The PDK used here is ASAP7 with modified .lib files: the timing, capacitance and power values were changed, while the .lef, .gds and wire RC files are unchanged. All results below are for the modified .lib, and differ from what the original PDK gives.

`config.mk`:
```
export PLATFORM = asap7
export DESIGN_NAME = input_sequencer
export DESIGN_NICKNAME = d
export VERILOG_FILES = /design/src/rtl/entrada_pkg.sv /design/src/rtl/button_debouncer.sv /design/src/rtl/input_sequencer.sv
export SDC_FILE = /design/constraint.sdc
export NUM_CORES = 1
export LEC_CHECK = 0
export BUFFER_PORTS_ARGS = -buffer_cell BUFx4_ASAP7_75t_R
export CORE_ASPECT_RATIO = 1.4
export CORE_MARGIN = 2.5
export CORE_UTILIZATION = 59
export CORNER = TC
export CTS_CLUSTER_SIZE = 40
export DETAILED_ROUTE_END_ITERATION = 8
export PLACE_DENSITY = 0.86
export SLEW_MARGIN = 20
export SYNTH_ARGS = -nofsm -noshare
export SYNTH_HDL_FRONTEND = slang
export SYNTH_HIERARCHICAL = 1
export SYNTH_MINIMUM_KEEP_SIZE = 0
export SYNTH_SLANG_ARGS = --single-unit
export TC_NLDM_LIB_FILES = /design/modified/asap7sc7p5t_AO_RVT_TT_nldm_211120.lib /design/modified/asap7sc7p5t_INVBUF_RVT_TT_nldm_220122.lib /design/modified/asap7sc7p5t_OA_RVT_TT_nldm_211120.lib /design/modified/asap7sc7p5t_SIMPLE_RVT_TT_nldm_211120.lib /design/modified/asap7sc7p5t_SEQ_RVT_TT_nldm_220123.lib
```
`constraint.sdc`:
```
# times in ps, capacitances in fF
create_clock -name Clock -period 810 [get_ports Clock]
set_clock_uncertainty 5 [all_clocks]
set_input_delay 40.5 -clock Clock [delete_from_list [all_inputs] [get_ports Clock]]
set_output_delay 40.5 -clock Clock [all_outputs]
set_load 2 [all_outputs]
```
`src/rtl/entrada_pkg.sv`:
```
// Shared types and defaults for the input sequencer and its button debouncer.
package entrada_pkg;

    // Sequencer states: free running / waiting for an IN operand.
    typedef enum logic [1:0] {
        RUN,
        IN_WAIT_REL,
        IN_WAIT_PRESS,
        IN_DONE
    } input_state_t;

    // Defaults sized for the board clock: ~0.6 us debounce, ~32 Hz run-mode CPU rate at 50 MHz.
    localparam int DEB_CYCLES_DEF = 32;
    localparam int RUN_DIV_DEF    = 1562500;

    // Sw[SW_VALID_BIT] flags the value on Sw[SW_VALID_BIT-1:0] as ready to be consumed.
    localparam int SW_VALID_BIT   = 13;

endpackage

```
`src/rtl/button_debouncer.sv`:
```
// Debounces the active-low push-button into a level (Pressed) and a one-cycle press pulse.
module button_debouncer
    import entrada_pkg::*;
#(
    parameter int DEB_CYCLES = DEB_CYCLES_DEF
) (
    input  logic Clock,
    input  logic Reset,
    input  logic Botao,
    output logic Pressed,
    output logic PressEvt
);

    localparam int CW = $clog2(DEB_CYCLES);

    logic [CW-1:0] cnt_q;
    logic          pressed_q;
    logic          evt_q;
    logic          sample;
    logic          disagree;

    assign sample   = ~Botao;
    assign disagree = (sample != pressed_q);

    // Count consecutive disagreeing samples; the DEB_CYCLES-th one flips the level.
    always_ff @(posedge Clock) begin
        if (!Reset) begin
            cnt_q     <= '0;
            pressed_q <= 1'b0;
            evt_q     <= 1'b0;
        end else begin
            evt_q <= 1'b0;
            if (disagree) begin
                if (cnt_q == CW'(DEB_CYCLES - 1)) begin
                    pressed_q <= sample;
                    evt_q     <= sample;
                    cnt_q     <= '0;
                end else begin
                    cnt_q <= cnt_q + CW'(1);
                end
            end else begin
                cnt_q <= '0;
            end
        end
    end

    assign Pressed  = pressed_q;
    assign PressEvt = evt_q;

endmodule

```
`src/rtl/input_sequencer.sv`:
```
// CPU clock-enable generator and IN-instruction handshake against the board button/switches.
module input_sequencer
    import entrada_pkg::*;
#(
    parameter int DEB_CYCLES = DEB_CYCLES_DEF,
    parameter int RUN_DIV    = RUN_DIV_DEF,
    parameter int DATA_W     = 32
) (
    input  logic              Clock,
    input  logic              Reset,
    input  logic              Botao,
    input  logic [13:0]       Sw,
    input  logic              Pause,
    input  logic              InReq,
    output logic              CpuEn,
    output logic [DATA_W-1:0] DataIn,
    output logic              DataValid,
    output logic              InvalidPress
);

    localparam int DIV_W = $clog2(RUN_DIV);

    logic pressed;
    logic press_evt;

    button_debouncer #(
        .DEB_CYCLES(DEB_CYCLES)
    ) u_deb (
        .Clock   (Clock),
        .Reset   (Reset),
        .Botao   (Botao),
        .Pressed (pressed),
        .PressEvt(press_evt)
    );

    input_state_t      state_q;
    logic [DIV_W-1:0]  div_q;
    logic [DIV_W-1:0]  div_d;
    logic              cpu_en_q;
    logic              data_valid_q;
    logic              invalid_q;
    logic [DATA_W-1:0] data_q;
    logic              pulse_due;

    // Run mode: pulse at the divider's terminal count. Step mode: pulse on each debounced press.
    assign pulse_due = Pause ? (div_q == DIV_W'(RUN_DIV - 1)) : press_evt;

    // Divider next value: wraps in run mode, parked at 0 in step mode. Since step mode parks it,
    // any Pause toggle leaves the count at 0.
    always_comb begin
        div_d = '0;
        if (Pause && (div_q != DIV_W'(RUN_DIV - 1)))
            div_d = div_q + DIV_W'(1);
    end

    // Sequencer FSM with registered single-cycle output pulses.
    always_ff @(posedge Clock) begin
        if (!Reset) begin
            state_q      <= RUN;
            div_q        <= '0;
            cpu_en_q     <= 1'b0;
            data_valid_q <= 1'b0;
            invalid_q    <= 1'b0;
            data_q       <= '0;
        end else begin
            cpu_en_q     <= 1'b0;
            data_valid_q <= 1'b0;
            invalid_q    <= 1'b0;
            case (state_q)
                RUN: begin
                    div_q <= div_d;
                    if (pulse_due) begin
                        // A pulse landing on an IN instruction is held back until data arrives.
                        if (InReq)
                            state_q <= IN_WAIT_REL;
                        else
                            cpu_en_q <= 1'b1;
                    end
                end
                IN_WAIT_REL: begin
                    // The press that stepped onto the IN must be released before it counts as data.
                    div_q <= '0;
                    if (!pressed)
                        state_q <= IN_WAIT_PRESS;
                end
                IN_WAIT_PRESS: begin
                    div_q <= '0;
                    if (press_evt) begin
                        if (Sw[SW_VALID_BIT]) begin
                            data_q       <= DATA_W'(Sw[SW_VALID_BIT-1:0]);
                            cpu_en_q     <= 1'b1;
                            data_valid_q <= 1'b1;
                            state_q      <= IN_DONE;
                        end else begin
                            invalid_q <= 1'b1;
                        end
                    end
                end
                IN_DONE: begin
                    // CpuEn/DataValid are high during this cycle; restart the divider cleanly.
                    div_q   <= '0;
                    state_q <= RUN;
                end
            endcase
        end
    end

    assign CpuEn        = cpu_en_q;
    assign DataValid    = data_valid_q;
    assign InvalidPress = invalid_q;
    assign DataIn       = data_q;

endmodule

```
`asap7_excerpts/config.mk`:
```
# Some lines of asap7/config.mk
# The design's config.mk overrides what is set with ?=.
export DONT_USE_CELLS          = *x1p*_ASAP7* *xp*_ASAP7*
export DONT_USE_CELLS          += SDF* ICG*
export IO_PLACER_H             ?= M4
export IO_PLACER_V             ?= M5
export PLACE_DENSITY ?= 0.60
export MIN_ROUTING_LAYER       ?= M2
export MIN_CLK_ROUTING_LAYER   ?= M4
export MAX_ROUTING_LAYER       ?= M7
```
`asap7_excerpts/tech.lef`:
```
# Some lines of asap7/lef/asap7_tech_1x_201209.lef
LAYER M1
  TYPE ROUTING ;
  DIRECTION VERTICAL ;
  PITCH 0.036 ;
  WIDTH 0.018 ;
END M1
LAYER M2
  TYPE ROUTING ;
  DIRECTION HORIZONTAL ;
  WIDTH 0.018 ;
  PITCH 0.045 0.036 ;
END M2
LAYER M3
  TYPE ROUTING ;
  DIRECTION VERTICAL ;
  PITCH 0.036 ;
  WIDTH 0.018 ;
END M3
LAYER M4
  TYPE ROUTING ;
  DIRECTION HORIZONTAL ;
  PITCH 0.048 ;
  WIDTH 0.024 ;
END M4
LAYER M5
  TYPE ROUTING ;
  DIRECTION VERTICAL ;
  PITCH 0.048 ;
  WIDTH 0.024 ;
END M5
LAYER M6
  TYPE ROUTING ;
  DIRECTION HORIZONTAL ;
  PITCH 0.064 ;
  WIDTH 0.032 ;
END M6
LAYER M7
  TYPE ROUTING ;
  DIRECTION VERTICAL ;
  PITCH 0.064 ;
  WIDTH 0.032 ;
  TYPE ROUTING ;
  DIRECTION VERTICAL ;
END M7
# Some lines of asap7/lef/asap7sc7p5t_28_R_1x_220121a.lef
SITE asap7sc7p5t
  CLASS CORE ;
  SIZE 0.054 BY 0.270 ;
END asap7sc7p5t
```
`asap7_excerpts/setRC.tcl`:
```
# Some lines of asap7/setRC.tcl
# Resistance in kohm and capacitance in fF, per um of wire. Final timing uses extracted values instead.
set_layer_rc -layer M2 -resistance 4.62311E-02 -capacitance 1.84542E-01
set_layer_rc -layer M3 -resistance 3.63251E-02 -capacitance 1.53955E-01
set_layer_rc -layer M4 -resistance 2.03083E-02 -capacitance 1.89434E-01
set_layer_rc -layer M5 -resistance 1.93005E-02 -capacitance 1.71593E-01
set_layer_rc -layer M6 -resistance 1.18619E-02 -capacitance 1.76146E-01
set_layer_rc -layer M7 -resistance 1.25311E-02 -capacitance 1.47030E-01
set_wire_rc -signal -resistance 3.23151E-02 -capacitance 1.73323E-01
set_wire_rc -clock -resistance 5.13971E-02 -capacitance 1.44549E-01
```
`asap7_excerpts/modified/cells.lib`:
```
/* modified .lib (not the original values) */
/* Excerpt of the modified library that the flow read. It holds, for a selection of cell families,
   the type with the most total area after synthesis of the first run. It also covers part of the
   worst setup path after synthesis of the first run. Delay tables are given for some arcs of that
   path, cut to the rows and columns near its slews and loads. Where several tables fit an arc's
   edges, the slowest sets its delay; tables that set no delay on this path are left out. The other
   tables are samples, cut to their first index points. Units and nominal conditions, the same in
   each file, are given once. Other cells, attributes and tables are omitted. */
/* /design/modified/asap7sc7p5t_AO_RVT_TT_nldm_211120.lib (modified) */
library (asap7sc7p5t_AO_RVT_TT_nldm_211120) {
  delay_model : table_lookup;
  capacitive_load_unit (1,ff);
  leakage_power_unit : "1pW";
  time_unit : "1ps";
  voltage_unit : "1V";
  nom_voltage : 0.7;
  lu_table_template (delay_template_7x7_x1) {
    variable_1 : input_net_transition;
    variable_2 : total_output_net_capacitance;
  }
  cell (AO21x1_ASAP7_75t_R) {
    area : 0.08748;
    leakage_power () {
      value : 58.2398;
    }
    pin (Y) {
      direction : output;
      function : "(A1 * A2) + (B)";
      max_capacitance : 46.08;
      timing () {
        related_pin : "A1";
        timing_sense : positive_unate;
        timing_type : combinational;
        cell_rise (delay_template_7x7_x1) {
          index_1 ("5, 10, 20");
          index_2 ("0.72, 1.44");
          values ( \
            "22.5502, 26.9762", \
            "24.0486, 28.4725", \
            "26.8009, 31.2295" \
          );
        }
      }
    }
    pin (A1) {
      direction : input;
      capacitance : 0.405898;
    }
    pin (A2) {
      direction : input;
      capacitance : 0.416115;
    }
    pin (B) {
      direction : input;
      capacitance : 0.416638;
    }
  }
}
/* /design/modified/asap7sc7p5t_INVBUF_RVT_TT_nldm_220122.lib (modified) */
library (asap7sc7p5t_INVBUF_RVT_TT_nldm_211120) {
  lu_table_template (delay_template_7x7_x1) {
    variable_1 : input_net_transition;
    variable_2 : total_output_net_capacitance;
  }
  power_lut_template (power_template_7x7_x1) {
    variable_1 : input_transition_time;
    variable_2 : total_output_net_capacitance;
  }
  cell (BUFx2_ASAP7_75t_R) {
    area : 0.0729;
    leakage_power () {
      value : 58.6632;
    }
    pin (Y) {
      direction : output;
      function : "A";
      max_capacitance : 92.16;
      internal_power () {
        related_pin : "A";
        rise_power (power_template_7x7_x1) {
          index_1 ("5, 10");
          index_2 ("1.44, 2.88, 5.76");
          values ( \
            "0.1512, 0.15843, 0.16496", \
            "0.148029, 0.154659, 0.162053" \
          );
        }
      }
    }
    pin (A) {
      direction : input;
      capacitance : 0.523593;
    }
  }
  cell (BUFx3_ASAP7_75t_R) {
    area : 0.08748;
    pin (Y) {
      direction : output;
      function : "A";
      max_capacitance : 92.16;
      timing () {
        related_pin : "A";
        timing_sense : positive_unate;
        timing_type : combinational;
        cell_fall (delay_template_7x7_x1) {
          index_1 ("10, 20, 40");
          index_2 ("2.88, 5.76, 11.52");
          values ( \
            "35.3742, 41.8366, 53.3135", \
            "41.6866, 48.1132, 59.2989", \
            "52.5591, 59.1988, 70.7183" \
          );
        }
      }
    }
    pin (A) {
      direction : input;
      capacitance : 0.616998;
    }
  }
  cell (INVx1_ASAP7_75t_R) {
    area : 0.04374;
    leakage_power () {
      value : 32.7416;
    }
    pin (Y) {
      direction : output;
      function : "!A";
      max_capacitance : 46.08;
      timing () {
        related_pin : "A";
        timing_sense : negative_unate;
        timing_type : combinational;
        cell_rise (delay_template_7x7_x1) {
          index_1 ("5, 10, 20");
          index_2 ("0.72, 1.44");
          values ( \
            "8.9793, 12.7936", \
            "11.3092, 15.1007", \
            "15.0712, 19.8492" \
          );
        }
      }
    }
    pin (A) {
      direction : input;
      capacitance : 0.613729;
    }
  }
}
/* /design/modified/asap7sc7p5t_OA_RVT_TT_nldm_211120.lib (modified) */
library (asap7sc7p5t_OA_RVT_TT_nldm_211120) {
  lu_table_template (delay_template_7x7_x1) {
    variable_1 : input_net_transition;
    variable_2 : total_output_net_capacitance;
  }
  cell (OA211x2_ASAP7_75t_R) {
    area : 0.11664;
    leakage_power () {
      value : 80.8075;
    }
    pin (Y) {
      direction : output;
      function : "(A1 * B * C) + (A2 * B * C)";
      max_capacitance : 92.16;
      timing () {
        related_pin : "A1";
        timing_sense : positive_unate;
        timing_type : combinational;
        cell_rise (delay_template_7x7_x1) {
          index_1 ("5, 10");
          index_2 ("1.44, 2.88, 5.76");
          values ( \
            "34.1245, 39.5552, 48.6224", \
            "35.9522, 41.3897, 50.4461" \
          );
        }
      }
    }
    pin (A1) {
      direction : input;
      capacitance : 0.395355;
    }
    pin (A2) {
      direction : input;
      capacitance : 0.418695;
    }
    pin (B) {
      direction : input;
      capacitance : 0.318988;
    }
    pin (C) {
      direction : input;
      capacitance : 0.327608;
    }
  }
}
/* /design/modified/asap7sc7p5t_SIMPLE_RVT_TT_nldm_211120.lib (modified) */
library (asap7sc7p5t_SIMPLE_RVT_TT_nldm_211120) {
  lu_table_template (delay_template_7x7_x1) {
    variable_1 : input_net_transition;
    variable_2 : total_output_net_capacitance;
  }
  power_lut_template (power_template_7x7_x1) {
    variable_1 : input_transition_time;
    variable_2 : total_output_net_capacitance;
  }
  cell (AND3x2_ASAP7_75t_R) {
    area : 0.10206;
    pin (Y) {
      direction : output;
      function : "(A * B * C)";
      max_capacitance : 92.16;
      timing () {
        related_pin : "C";
        timing_sense : positive_unate;
        timing_type : combinational;
        cell_rise (delay_template_7x7_x1) {
          index_1 ("10, 20, 40");
          index_2 ("1.44, 2.88");
          values ( \
            "41.5523, 47.5174", \
            "44.0318, 49.9849", \
            "48.5154, 54.5364" \
          );
        }
      }
    }
    pin (A) {
      direction : input;
      capacitance : 0.602267;
    }
    pin (B) {
      direction : input;
      capacitance : 0.561821;
    }
    pin (C) {
      direction : input;
      capacitance : 0.595796;
    }
  }
  cell (AND4x2_ASAP7_75t_R) {
    area : 0.11664;
    leakage_power () {
      value : 103.215;
    }
    pin (Y) {
      direction : output;
      function : "(A * B * C * D)";
      max_capacitance : 92.16;
    }
    pin (A) {
      direction : input;
      capacitance : 0.605984;
    }
    pin (B) {
      direction : input;
      capacitance : 0.562178;
    }
    pin (C) {
      direction : input;
      capacitance : 0.559657;
    }
    pin (D) {
      direction : input;
      capacitance : 0.577132;
    }
  }
  cell (NAND2x1_ASAP7_75t_R) {
    area : 0.08748;
    leakage_power () {
      value : 72.076;
    }
    pin (Y) {
      direction : output;
      function : "(!A) + (!B)";
      max_capacitance : 46.08;
      timing () {
        related_pin : "A";
        timing_sense : negative_unate;
        timing_type : combinational;
        cell_rise (delay_template_7x7_x1) {
          index_1 ("5, 10");
          index_2 ("0.72, 1.44, 2.88");
          values ( \
            "14.0091, 18.0108, 25.8158", \
            "16.3249, 20.4579, 28.2369" \
          );
        }
      }
    }
    pin (A) {
      direction : input;
      capacitance : 0.81195;
    }
    pin (B) {
      direction : input;
      capacitance : 0.812071;
    }
  }
  cell (NOR2x1_ASAP7_75t_R) {
    area : 0.08748;
    leakage_power () {
      value : 51.6996;
    }
    pin (Y) {
      direction : output;
      function : "(!A * !B)";
      max_capacitance : 46.08;
      timing () {
        related_pin : "A";
        timing_sense : negative_unate;
        timing_type : combinational;
        cell_rise (delay_template_7x7_x1) {
          index_1 ("5, 10, 20");
          index_2 ("0.72, 1.44");
          values ( \
            "10.6356, 13.8507", \
            "12.3586, 15.5991", \
            "15.0944, 18.7002" \
          );
        }
      }
    }
    pin (A) {
      direction : input;
      capacitance : 0.700952;
    }
    pin (B) {
      direction : input;
      capacitance : 0.712026;
    }
  }
  cell (OR2x2_ASAP7_75t_R) {
    area : 0.08748;
    leakage_power () {
      value : 75.093;
    }
    pin (Y) {
      direction : output;
      function : "(A) + (B)";
      max_capacitance : 92.16;
      internal_power () {
        related_pin : "B";
        rise_power (power_template_7x7_x1) {
          index_1 ("5, 10, 20");
          index_2 ("1.44, 2.88");
          values ( \
            "0.183202, 0.192544", \
            "0.179039, 0.18831", \
            "0.170089, 0.176715" \
          );
        }
      }
    }
    pin (A) {
      direction : input;
      capacitance : 0.374971;
    }
    pin (B) {
      direction : input;
      capacitance : 0.385365;
    }
  }
  cell (OR4x1_ASAP7_75t_R) {
    area : 0.10206;
    pin (Y) {
      direction : output;
      function : "(A) + (B) + (C) + (D)";
      max_capacitance : 46.08;
      timing () {
        related_pin : "B";
        timing_sense : positive_unate;
        timing_type : combinational;
        cell_fall (delay_template_7x7_x1) {
          index_1 ("20, 40");
          index_2 ("0.72, 1.44");
          values ( \
            "72.4451, 80.2961", \
            "81.4014, 89.226" \
          );
        }
      }
    }
    pin (A) {
      direction : input;
      capacitance : 0.441169;
    }
    pin (B) {
      direction : input;
      capacitance : 0.408373;
    }
    pin (C) {
      direction : input;
      capacitance : 0.405355;
    }
    pin (D) {
      direction : input;
      capacitance : 0.419752;
    }
  }
  cell (TIELOx1_ASAP7_75t_R) {
    area : 0.04374;
    leakage_power () {
      value : 1.20858;
    }
    pin (L) {
      direction : output;
      function : "0";
    }
  }
  cell (XOR2x2_ASAP7_75t_R) {
    area : 0.16038;
    leakage_power () {
      value : 105.29;
    }
    pin (Y) {
      direction : output;
      function : "(A * !B) + (!A * B)";
      max_capacitance : 92.16;
      timing () {
        related_pin : "B";
        timing_sense : negative_unate;
        timing_type : combinational;
        when : "A";
        cell_rise (delay_template_7x7_x1) {
          index_1 ("20, 40");
          index_2 ("1.44, 2.88");
          values ( \
            "43.7777, 48.1742", \
            "50.5942, 55.0671" \
          );
        }
      }
    }
    pin (A) {
      direction : input;
      capacitance : 0.782711;
    }
    pin (B) {
      direction : input;
      capacitance : 0.826226;
    }
  }
}
/* /design/modified/asap7sc7p5t_SEQ_RVT_TT_nldm_220123.lib (modified) */
library (asap7sc7p5t_SEQ_RVT_TT_nldm_220123) {
  lu_table_template (delay_template_7x7) {
    variable_1 : input_net_transition;
    variable_2 : total_output_net_capacitance;
  }
  power_lut_template (passive_power_template_7x1) {
    variable_1 : input_transition_time;
  }
  cell (DFFHQNx1_ASAP7_75t_R) {
    area : 0.2916;
    leakage_power () {
      value : 135.545;
    }
    pin (QN) {
      direction : output;
      function : "IQN";
      max_capacitance : 46.08;
      timing () {
        related_pin : "CLK";
        timing_sense : non_unate;
        timing_type : rising_edge;
        cell_fall (delay_template_7x7) {
          index_1 ("5, 10");
          index_2 ("2.88, 5.76");
          values ( \
            "104.332, 126.327", \
            "107.409, 129.404" \
          );
        }
      }
    }
    pin (CLK) {
      direction : input;
      capacitance : 0.365547;
      internal_power () {
        when : "(!D * !QN)";
        fall_power (passive_power_template_7x1) {
          index_1 ("5, 10, 20");
          values ( \
            "0.56236, 0.558997, 0.553216" \
          );
        }
      }
    }
    pin (D) {
      direction : input;
      capacitance : 0.430293;
    }
    ff (IQN,IQNN) {
      clocked_on : "CLK";
      next_state : "!D";
    }
  }
}
```
The following results are with the modified .lib, not the original.
* Use of the excerpt's cells after synthesis of the first run
** Cells by type
- DFFHQNx1 :: count 46, area 13.414 um2
- BUFx2 :: count 38, area 2.770 um2
- OR2x2 :: count 23, area 2.012 um2
- AND4x2 :: count 15, area 1.750 um2
- OA211x2 :: count 14, area 1.633 um2
- INVx1 :: count 32, area 1.400 um2
- XOR2x2 :: count 6, area 0.962 um2
- OR4x1 :: count 9, area 0.919 um2
- NAND2x1 :: count 10, area 0.875 um2
- AND3x2 :: count 6, area 0.612 um2
- AO21x1 :: count 4, area 0.350 um2
- NOR2x1 :: count 4, area 0.350 um2
- BUFx3 :: count 3, area 0.262 um2
- TIELOx1 :: count 1, area 0.044 um2
- other types (16) :: count 55, area 5.934 um2
- total :: count 266, area 33.286 um2

* Slew, load and delay along the worst setup path after synthesis of the first run
Ideal clock, no wire load.
** Start of the path
- Path type :: flip-flop to flip-flop
- Launch clock arrival :: 0.0 ps
** Arcs
- DFFHQNx1 :: timing arc CLK to QN, transitions rise to fall, slew at the input 0.0 ps, output load 4.20 fF, cell delay 111.3 ps, output arrival 111.3 ps
- OR5x1 :: timing arc A to Y, transitions fall to fall, slew at the input 76.6 ps, output load 0.62 fF, cell delay 101.6 ps, output arrival 212.9 ps
- BUFx3 :: timing arc A to Y, transitions fall to fall, slew at the input 31.4 ps, output load 5.04 fF, cell delay 52.8 ps, output arrival 265.7 ps
- OR4x1 :: timing arc B to Y, transitions fall to fall, slew at the input 28.3 ps, output load 0.62 fF, cell delay 75.0 ps, output arrival 340.8 ps
- BUFx3 :: timing arc A to Y, transitions fall to fall, slew at the input 26.3 ps, output load 4.20 fF, cell delay 48.1 ps, output arrival 388.8 ps
- XOR2x2 :: timing arc B to Y, transitions fall to rise, slew at the input 24.9 ps, output load 0.60 fF, cell delay 42.9 ps, output arrival 431.7 ps
- AND3x2 :: timing arc C to Y, transitions rise to rise, slew at the input 11.7 ps, output load 0.43 fF, cell delay 37.8 ps, output arrival 469.5 ps
** At the end point
- Arrival time :: 469.5 ps
- Data required time :: 768.0 ps
- Slack :: 298.5 ps

The following results are with the modified .lib, not the original.
==> results of run 1 <==
-- cells by family (layout without fill, tap and decap cells) --
group / count (synthesis) / after routing
AND/OR/NAND/NOR: 103 / 103
buffers and inverters: 76 / 86
flip-flops: 46 / 46
AO/OA/AOI/OAI: 33 / 33
XOR/XNOR: 7 / 7
other: 1 / 19
-- layout by cell type, fill, tap and decap left out, types with 2 or more instances in the layout --
cell,count
BUFx2,14
OR3x1,9
BUFx4,34
DFFHQNx1,46
AND4x2,15
TIELOx1,19
OR5x1,5
BUFx3,3
NOR2x1,4
AND5x1,2
XOR2x2,6
AO21x1,4
NAND2x1,10
OA211x2,14
OA21x2,3
OR2x2,23
AND4x1,5
AND3x1,8
OR4x1,9
AND3x2,6
INVx1,32
OAI21x1,10
AND2x2,4
-- power by group --
| group | switching, mW | total (mW) | internal [mW] |
|---|---|---|---|
| clock | 0.0183 | 0.0297 | 0.0115 |
| sequential | 0.000471 | 0.0661 | 0.0656 |
| combinational | 0.00326 | 0.00687 | 0.00360 |
-- routing by layer --
metal / share of wire, % / wire [microns] / vias up / global-route usage [%]
M4: 8.7 / 52 / 35 / 1.90
M7: 0 / 0 / - / 0
M3: 47 / 283 / 107 / 8.97
M6: 0 / 0 / 0 / 0
M1: - / - / 909 / -
M5: 6.2 / 37 / 2 / 2.07
M2: 38 / 226 / 1140 / 10.1
-- timing repair --
item / 4_1_cts / 5_1_grt
hold buffers: 6 / 2
gates resized for setup: 0 / 0
hold endpoints to repair: 8 / 1
-- registers in the layout (all words and copies together) (netlist names) --
register / count
u_deb/Pressed: 1
CpuEn: 1
div_q: 21
u_deb/cnt_q: 5
DataIn: 13
u_deb/PressEvt: 1
state_q: 2
InvalidPress: 1
DataValid: 1
-- worst paths after layout --
| check | start | end | slack, ps | depth (start not counted) |
|---|---|---|---|---|
| worst max-delay path | div_q[15] | div_q[3] | 199 | 6 |
| worst min-delay path | Botao | u_deb/cnt_q[1] | 15 | 4 |
| worst max register to register | div_q[15] | div_q[3] | 199 | 6 |
| worst min register to register | u_deb/cnt_q[4] | u_deb/cnt_q[4] | 102 | 2 |
-- area by class of cell --
class,instances,share of cell area (%)
Multi-Input combinational cell,143,40.0
Sequential cell,46,35.6
Timing Repair Buffer,45,11.5
Tap cell,64,4.96
Inverter,33,3.87
Tie cell,19,2.21
Clock buffer,7,1.70
Clock inverter,1,0.194
-- worst max-delay path, stage by stage, from the launching register on --
cell	delay, ps
DFFHQNx1	131
OR4x1	112
OR5x1	109
OR4x1	109
BUFx3	70
BUFx3	48
AND4x2	31
-- cells in the mapped netlist (2+ instances only) --
library cell  instances
AND3x2                6
XOR2x2                6
OR2x2                23
OA21x2                3
BUFx2                38
AO21x1                4
AND4x1                5
NOR2x1                4
OAI21x1              10
AND3x1                8
NAND2x1              10
BUFx6f                2
DFFHQNx1             46
OA211x2              14
OR4x1                 9
OR5x1                 5
OR3x1                 9
INVx1                32
AND4x2               15
AND2x2                4
BUFx3                 3
AND5x1                2
-- stage by stage --
stage | instance area, sq um | power, mW | utilization [%]
2_1_floorplan | 34.1 | 0.0742 | -
3_3_place_gp | 36.1 | 0.0753 | 66.7
3_5_place_dp | 36.3 | 0.0753 | 67.2
4_1_cts | 37.5 | 0.103 | 69.3
5_1_grt | 37.6 | 0.106 | 69.6
6_report | 37.6 | 0.103 | 69.6
==> out/results.ini, run 1 <==
[synthesis]
synth.avg_cell_area_sq_um=0.125
synth_comb_area_leader=simple AND/OR/NAND/NOR gates
syn_area_sq_um=33.3
synth_xor_area_share_pct=3.37
async_reset_ff_share_pct=0
synth-simple-area-share_pct=30.4
synth_fa_ha_area_share_pct=0
synth_top_area_share_pct=40.3
synth_cell_types=30
syn_inst=266
synth_ff_type=DFFHQNx1
ys_seq_area_share_pct=40.3
yosys_warnings=33
synth_compound_area_share_pct=11.4
yosysTopAreaCell=DFFHQNx1
synth_seq_cells=46
synth_area_leaders=DFFHQNx1 (40%), BUFx2 (8.3%), OR2x2 (6.0%), AND4x2 (5.3%), OA211x2 (4.9%)

[sta]
rsz0062_at_grt=false
fin_crit_sh_pct=75.4
setup_ws_ps=199
worst_slew_pin_slew_ps=221
fmax_ghz=1.64
period_needed_ps=611
hold_ws_ps=14.6
slew_headroom_pct=31.1
finalSetupViolations=0
finalHoldViolations=0
drv_slew=0
fin_tns_setup_ps=0

[cells_and_area]
area_growth_syn_to_layout_pct=13.1
final_cell_count_no_fill=358
n_antenna_cell=0
nNetsFinal=312
n_fill_cell=291
drive_gt1_share_pct=43.5
multiInputGateArea_sq_um=15.0
seq_area_sq_um=13.4

[clocking]
clk_latency_ps=98
numCtsBuffers=5
cts_setup_buffers=0
cts.sinks=46
ctsHtreeMaxLevel=2
ctsLongestPathBuffers=2
clk_pin_slew_ps=62
cts_tree=built
clockRootBuffer=BUFx2

[floorplanning]
die_y_microns=13.9
die_area_sq_um=158
pin_count=54
start_util_pct=61.5
num_rows=32
die_w_microns=11.3
fp.coreArea_sq_um=54.1

[route]
via_per_inst=6.13
post-route-drc-count=0
vias=2193
antenna_left=0
drt_wl_total_microns=600
initialDrtViolationCount=55
drt_pass1_iterations=3
avgRoutedWirePerCell_microns=1.68

[hold_path]
min_path_type=primary input to flip-flop

[grt]
grt_pass1_wl_microns=979
grt_usage_pct=4.72
grt_overflow=0
grt_max_degree=25
grt_pass1_vias=2065

[critical_path]
critical_path_class=flip-flop to flip-flop
cp_max_fo=6
arrival_ps=708
cp_data_required_time_ps=907
worstSetupEndpointType=flip-flop
start_kind=flip-flop

[outcome]
status=completed

[placement]
dpl.cell_count=342
hpwl_microns=473
pre_cts_ws_ps=208
gp_congestion=0.516
port_buffers=34

[power_and_ir_drop]
peakVddDrop_mv=0.793
pwr_density_cell_mw_per_mm2=2730
power_leakage_nw=20.2

[run]
cap_viol_max_count=0

Note: power is estimated with default switching activity, not from simulation.
==> run 2, diff against run 1 <==
--- a/config.mk
+++ b/config.mk
@@ -8,11 +8,11 @@
 export BUFFER_PORTS_ARGS = -buffer_cell BUFx4_ASAP7_75t_R
 export CORE_ASPECT_RATIO = 1.4
 export CORE_MARGIN = 2.5
-export CORE_UTILIZATION = 59
+export CORE_UTILIZATION = 55
 export CORNER = TC
 export CTS_CLUSTER_SIZE = 40
 export DETAILED_ROUTE_END_ITERATION = 8
-export PLACE_DENSITY = 0.86
+export PLACE_DENSITY = 0.81
 export SLEW_MARGIN = 20
 export SYNTH_ARGS = -nofsm -noshare
 export SYNTH_HDL_FRONTEND = slang
==> constraint.sdc (replaced) <==
# times in ps, capacitances in fF
create_clock -name Clock -period 585 [get_ports Clock]
set_clock_uncertainty 5 [all_clocks]
set_input_delay 29.25 -clock Clock [delete_from_list [all_inputs] [get_ports Clock]]
set_output_delay 29.25 -clock Clock [all_outputs]
set_load 2 [all_outputs]
The following results are with the modified .lib, not the original.
==> run 2 against run 1 <==
Effect of this change: cell count increased by 2.0%; sequential power increased by 38%; die area up 4.3%; clock power is 42% higher; utilization fell by 3.8 points; final area rose by 1.7%; flip-flop and latch count unchanged; worst hold slack got worse by 2.8 ps; wire length increased by 3.7%; setup slack worse by 150 ps; clock-buffer cell count is the same; largest power group unchanged.
==> out/results.ini, run 2 (same netlist as run 1, synthesis figures left out) <==
[power_and_ir_drop]
p_seq_share_pct=63.5  ; -0.8 points
p_sw_mw=0.0288  ; +31%
peakVddDrop_mv=1.02  ; +28%
power_mw=0.143  ; +40%
power_leakage_nw=20.7  ; +2.6%
clockPowerShare_pct=29.5  ; +0.5 points
pwr-share-comb_pct=7.0  ; +0.3 points
pwr_density_cell_mw_per_mm2=3750  ; +37%
cell_internal_pwr_mw=0.115  ; +42%
swShare_pct=20.0  ; -1.4 points

[grt]
grt_usage_pct=4.57  ; -0.15 points
gr-usage-m3_pct=9.57  ; +0.60 points
grt_max_degree=25  ; unchanged
grt_pass1_wl_microns=990  ; +1.1%
m4_usage_pct=1.42  ; -0.48 points
grt_pass1_vias=2137  ; +3.5%
m2_usage_pct=8.74  ; -1.4 points
grt_overflow=0  ; unchanged
grt.busiest_layer=M3

[critical_path]
start_kind=flip-flop
cp_data_required_time_ps=680  ; -227 ps
r2r_cells=5  ; -1
path_common_cell=OR4x1
r2r_start=div_q[16]
ff2ff_setup_slack_ps=52  ; -147 ps
worstSetupEndpointType=flip-flop
worst_path_largest_cell_delay_ps=122  ; -9 ps
slowest_stage=DFFHQNx1
startpoint=div_q[16]
cp_max_fo=16  ; +10
critical_path_class=flip-flop to flip-flop
r2r-end=div_q[3]
arrival_ps=628  ; -80 ps
crit_path_cell_trace=OR4x1, OR5x1, OR4x1, BUFx6f, AND4x2

[placement]
port_buffers=34  ; unchanged
gp_congestion=0.502  ; -2.6%
pre_cts_ws_ps=60.9  ; -147 ps
hpwl_microns=489  ; +3.4%

[hold_path]
holdPathEnd=u_deb/cnt_q[1]
min_path_type=primary input to flip-flop
holdPathStages=3  ; -1
worstHoldStart=Reset

[floorplanning]
num_rows=33  ; +3.1%
start_util_pct=57.2  ; -4.3 points
die_w_microns=11.6  ; +2.0%
pin_count=54  ; unchanged
fp.coreArea_sq_um=58.2  ; +7.6%
die_y_microns=14.2  ; +2.3%
die_area_sq_um=164  ; +4.3%

[cells_and_area]
largest_reg_flops=21  ; unchanged
largest_register=div_q
n_fill_cell=313  ; +7.6%
n_antenna_cell=0  ; unchanged
final_core_util_pct=65.8  ; -3.8 points
area_growth_syn_to_layout_pct=15.0
drive_gt1_share_pct=44.5  ; +0.94 points
nNetsFinal=318  ; +1.9%
final_common_cell=DFFHQNx1
layout_common_cells=DFFHQNx1 (46), BUFx4 (34), INVx1 (32)

[clocking]
cts_resized=0  ; unchanged
clockRootBuffer=BUFx2
clk_pin_slew_ps=59  ; -2 ps
ctsLongestPathBuffers=2  ; unchanged
ctsHtreeMaxLevel=2  ; unchanged
cts.sinks=46  ; unchanged
cts_tree=built
numCtsBuffers=5  ; unchanged
clk_latency_ps=95  ; -3 ps

[sta]
fin_crit_sh_pct=91.1  ; +16 points
drv_slew=0  ; unchanged
finalHoldViolations=0  ; unchanged
rsz0062_at_grt=false
setup_ws_ps=51.9  ; -147 ps
worst_slew_pin_slew_ps=221  ; +0.825 ps
fmax_ghz=1.88  ; +15%
period_needed_ps=533  ; -77.6 ps
fin_tns_setup_ps=0  ; unchanged
finalSetupViolations=0  ; unchanged
slew_headroom_pct=30.8  ; -0.26 points

[outcome]
status=completed

[run]
cap_viol_max_count=0  ; unchanged

[route]
drt_wl_total_microns=622  ; +3.7%
wl_m2_microns=229  ; +1.3%
vias=2205  ; +0.55%
avgRoutedWirePerCell_microns=1.70  ; +1.7%
via_per_inst=6.04  ; -1.4%
wl_m4_microns=31  ; -40%
initialDrtViolationCount=89  ; +62%
post-route-drc-count=0  ; unchanged
route.m3.wl_microns=302  ; +6.7%
antenna_left=0  ; unchanged
drt_pass1_iterations=4  ; +1

==> run 2: per-layer routing <==
metal / vias up / share of wire, %
M4: 40 / 5.0
M6: 0 / 0
M7: - / 0
M3: 93 / 49
M2: 1152 / 37
M5: 0 / 9.3
M1: 920 / -
==> run 2: cell type report <==
cell class,count,area (sq um),area share [%]
Multi-Input combinational cell,143,15.0,39.3
Clock buffer,7,0.744,1.94
Inverter,33,1.46,3.81
Tie cell,19,0.831,2.17
Timing Repair Buffer,51,4.87,12.7
Tap cell,66,1.92,5.03
Sequential cell,46,13.4,35.0
==> run 2: critical path, delay by kind of cell (launching register included) <==
family,cells,cell delay (ps)
AND/OR/NAND/NOR,4,336
flip-flops,1,122
buffers and inverters,1,72
==> run 2: power by group through the flow <==
stage	Clock, mW	Sequential (mW)	Combinational, mW
finish	0.0423	0.0911	0.0101
CTS	0.0428	0.0912	0.00977
detailed placement	0	0.0953	0.00913
global placement	0	0.0953	0.00909
floorplan	0	0.0955	0.00722
global route	0.0459	0.0913	0.0106
==> run 2: how the worst max path moves through the flow <==
stage                      endpoint  slack (ps)  depth (start not counted)
after floorplan           div_q[15]          73                          6
after global placement    div_q[13]          69                          5
after detailed placement  div_q[13]          61                          5
after CTS                  div_q[3]          52                          5
after global routing      div_q[18]          34                          5
final                      div_q[3]          52                          5
==> run 2: through the flow <==
| stage | cell area (sq um) | hold WS [ps] | cells |
|---|---|---|---|
| after floorplan | 34.1 | 23.5 | 284 |
| after global placement | 36.8 | 72.9 | 348 |
| after detailed placement | 36.8 | 73.2 | 348 |
| after CTS | 38.2 | 4.13 | 364 |
| after global routing | 38.3 | 4.73 | 365 |
| final | 38.3 | 11.8 | 365 |
==> run 2: what timing repair did <==
action                                 in CTS  in global routing
endpoints found under the hold margin       8                  1
hold buffers                                9                  1
setup buffers                               0                  0
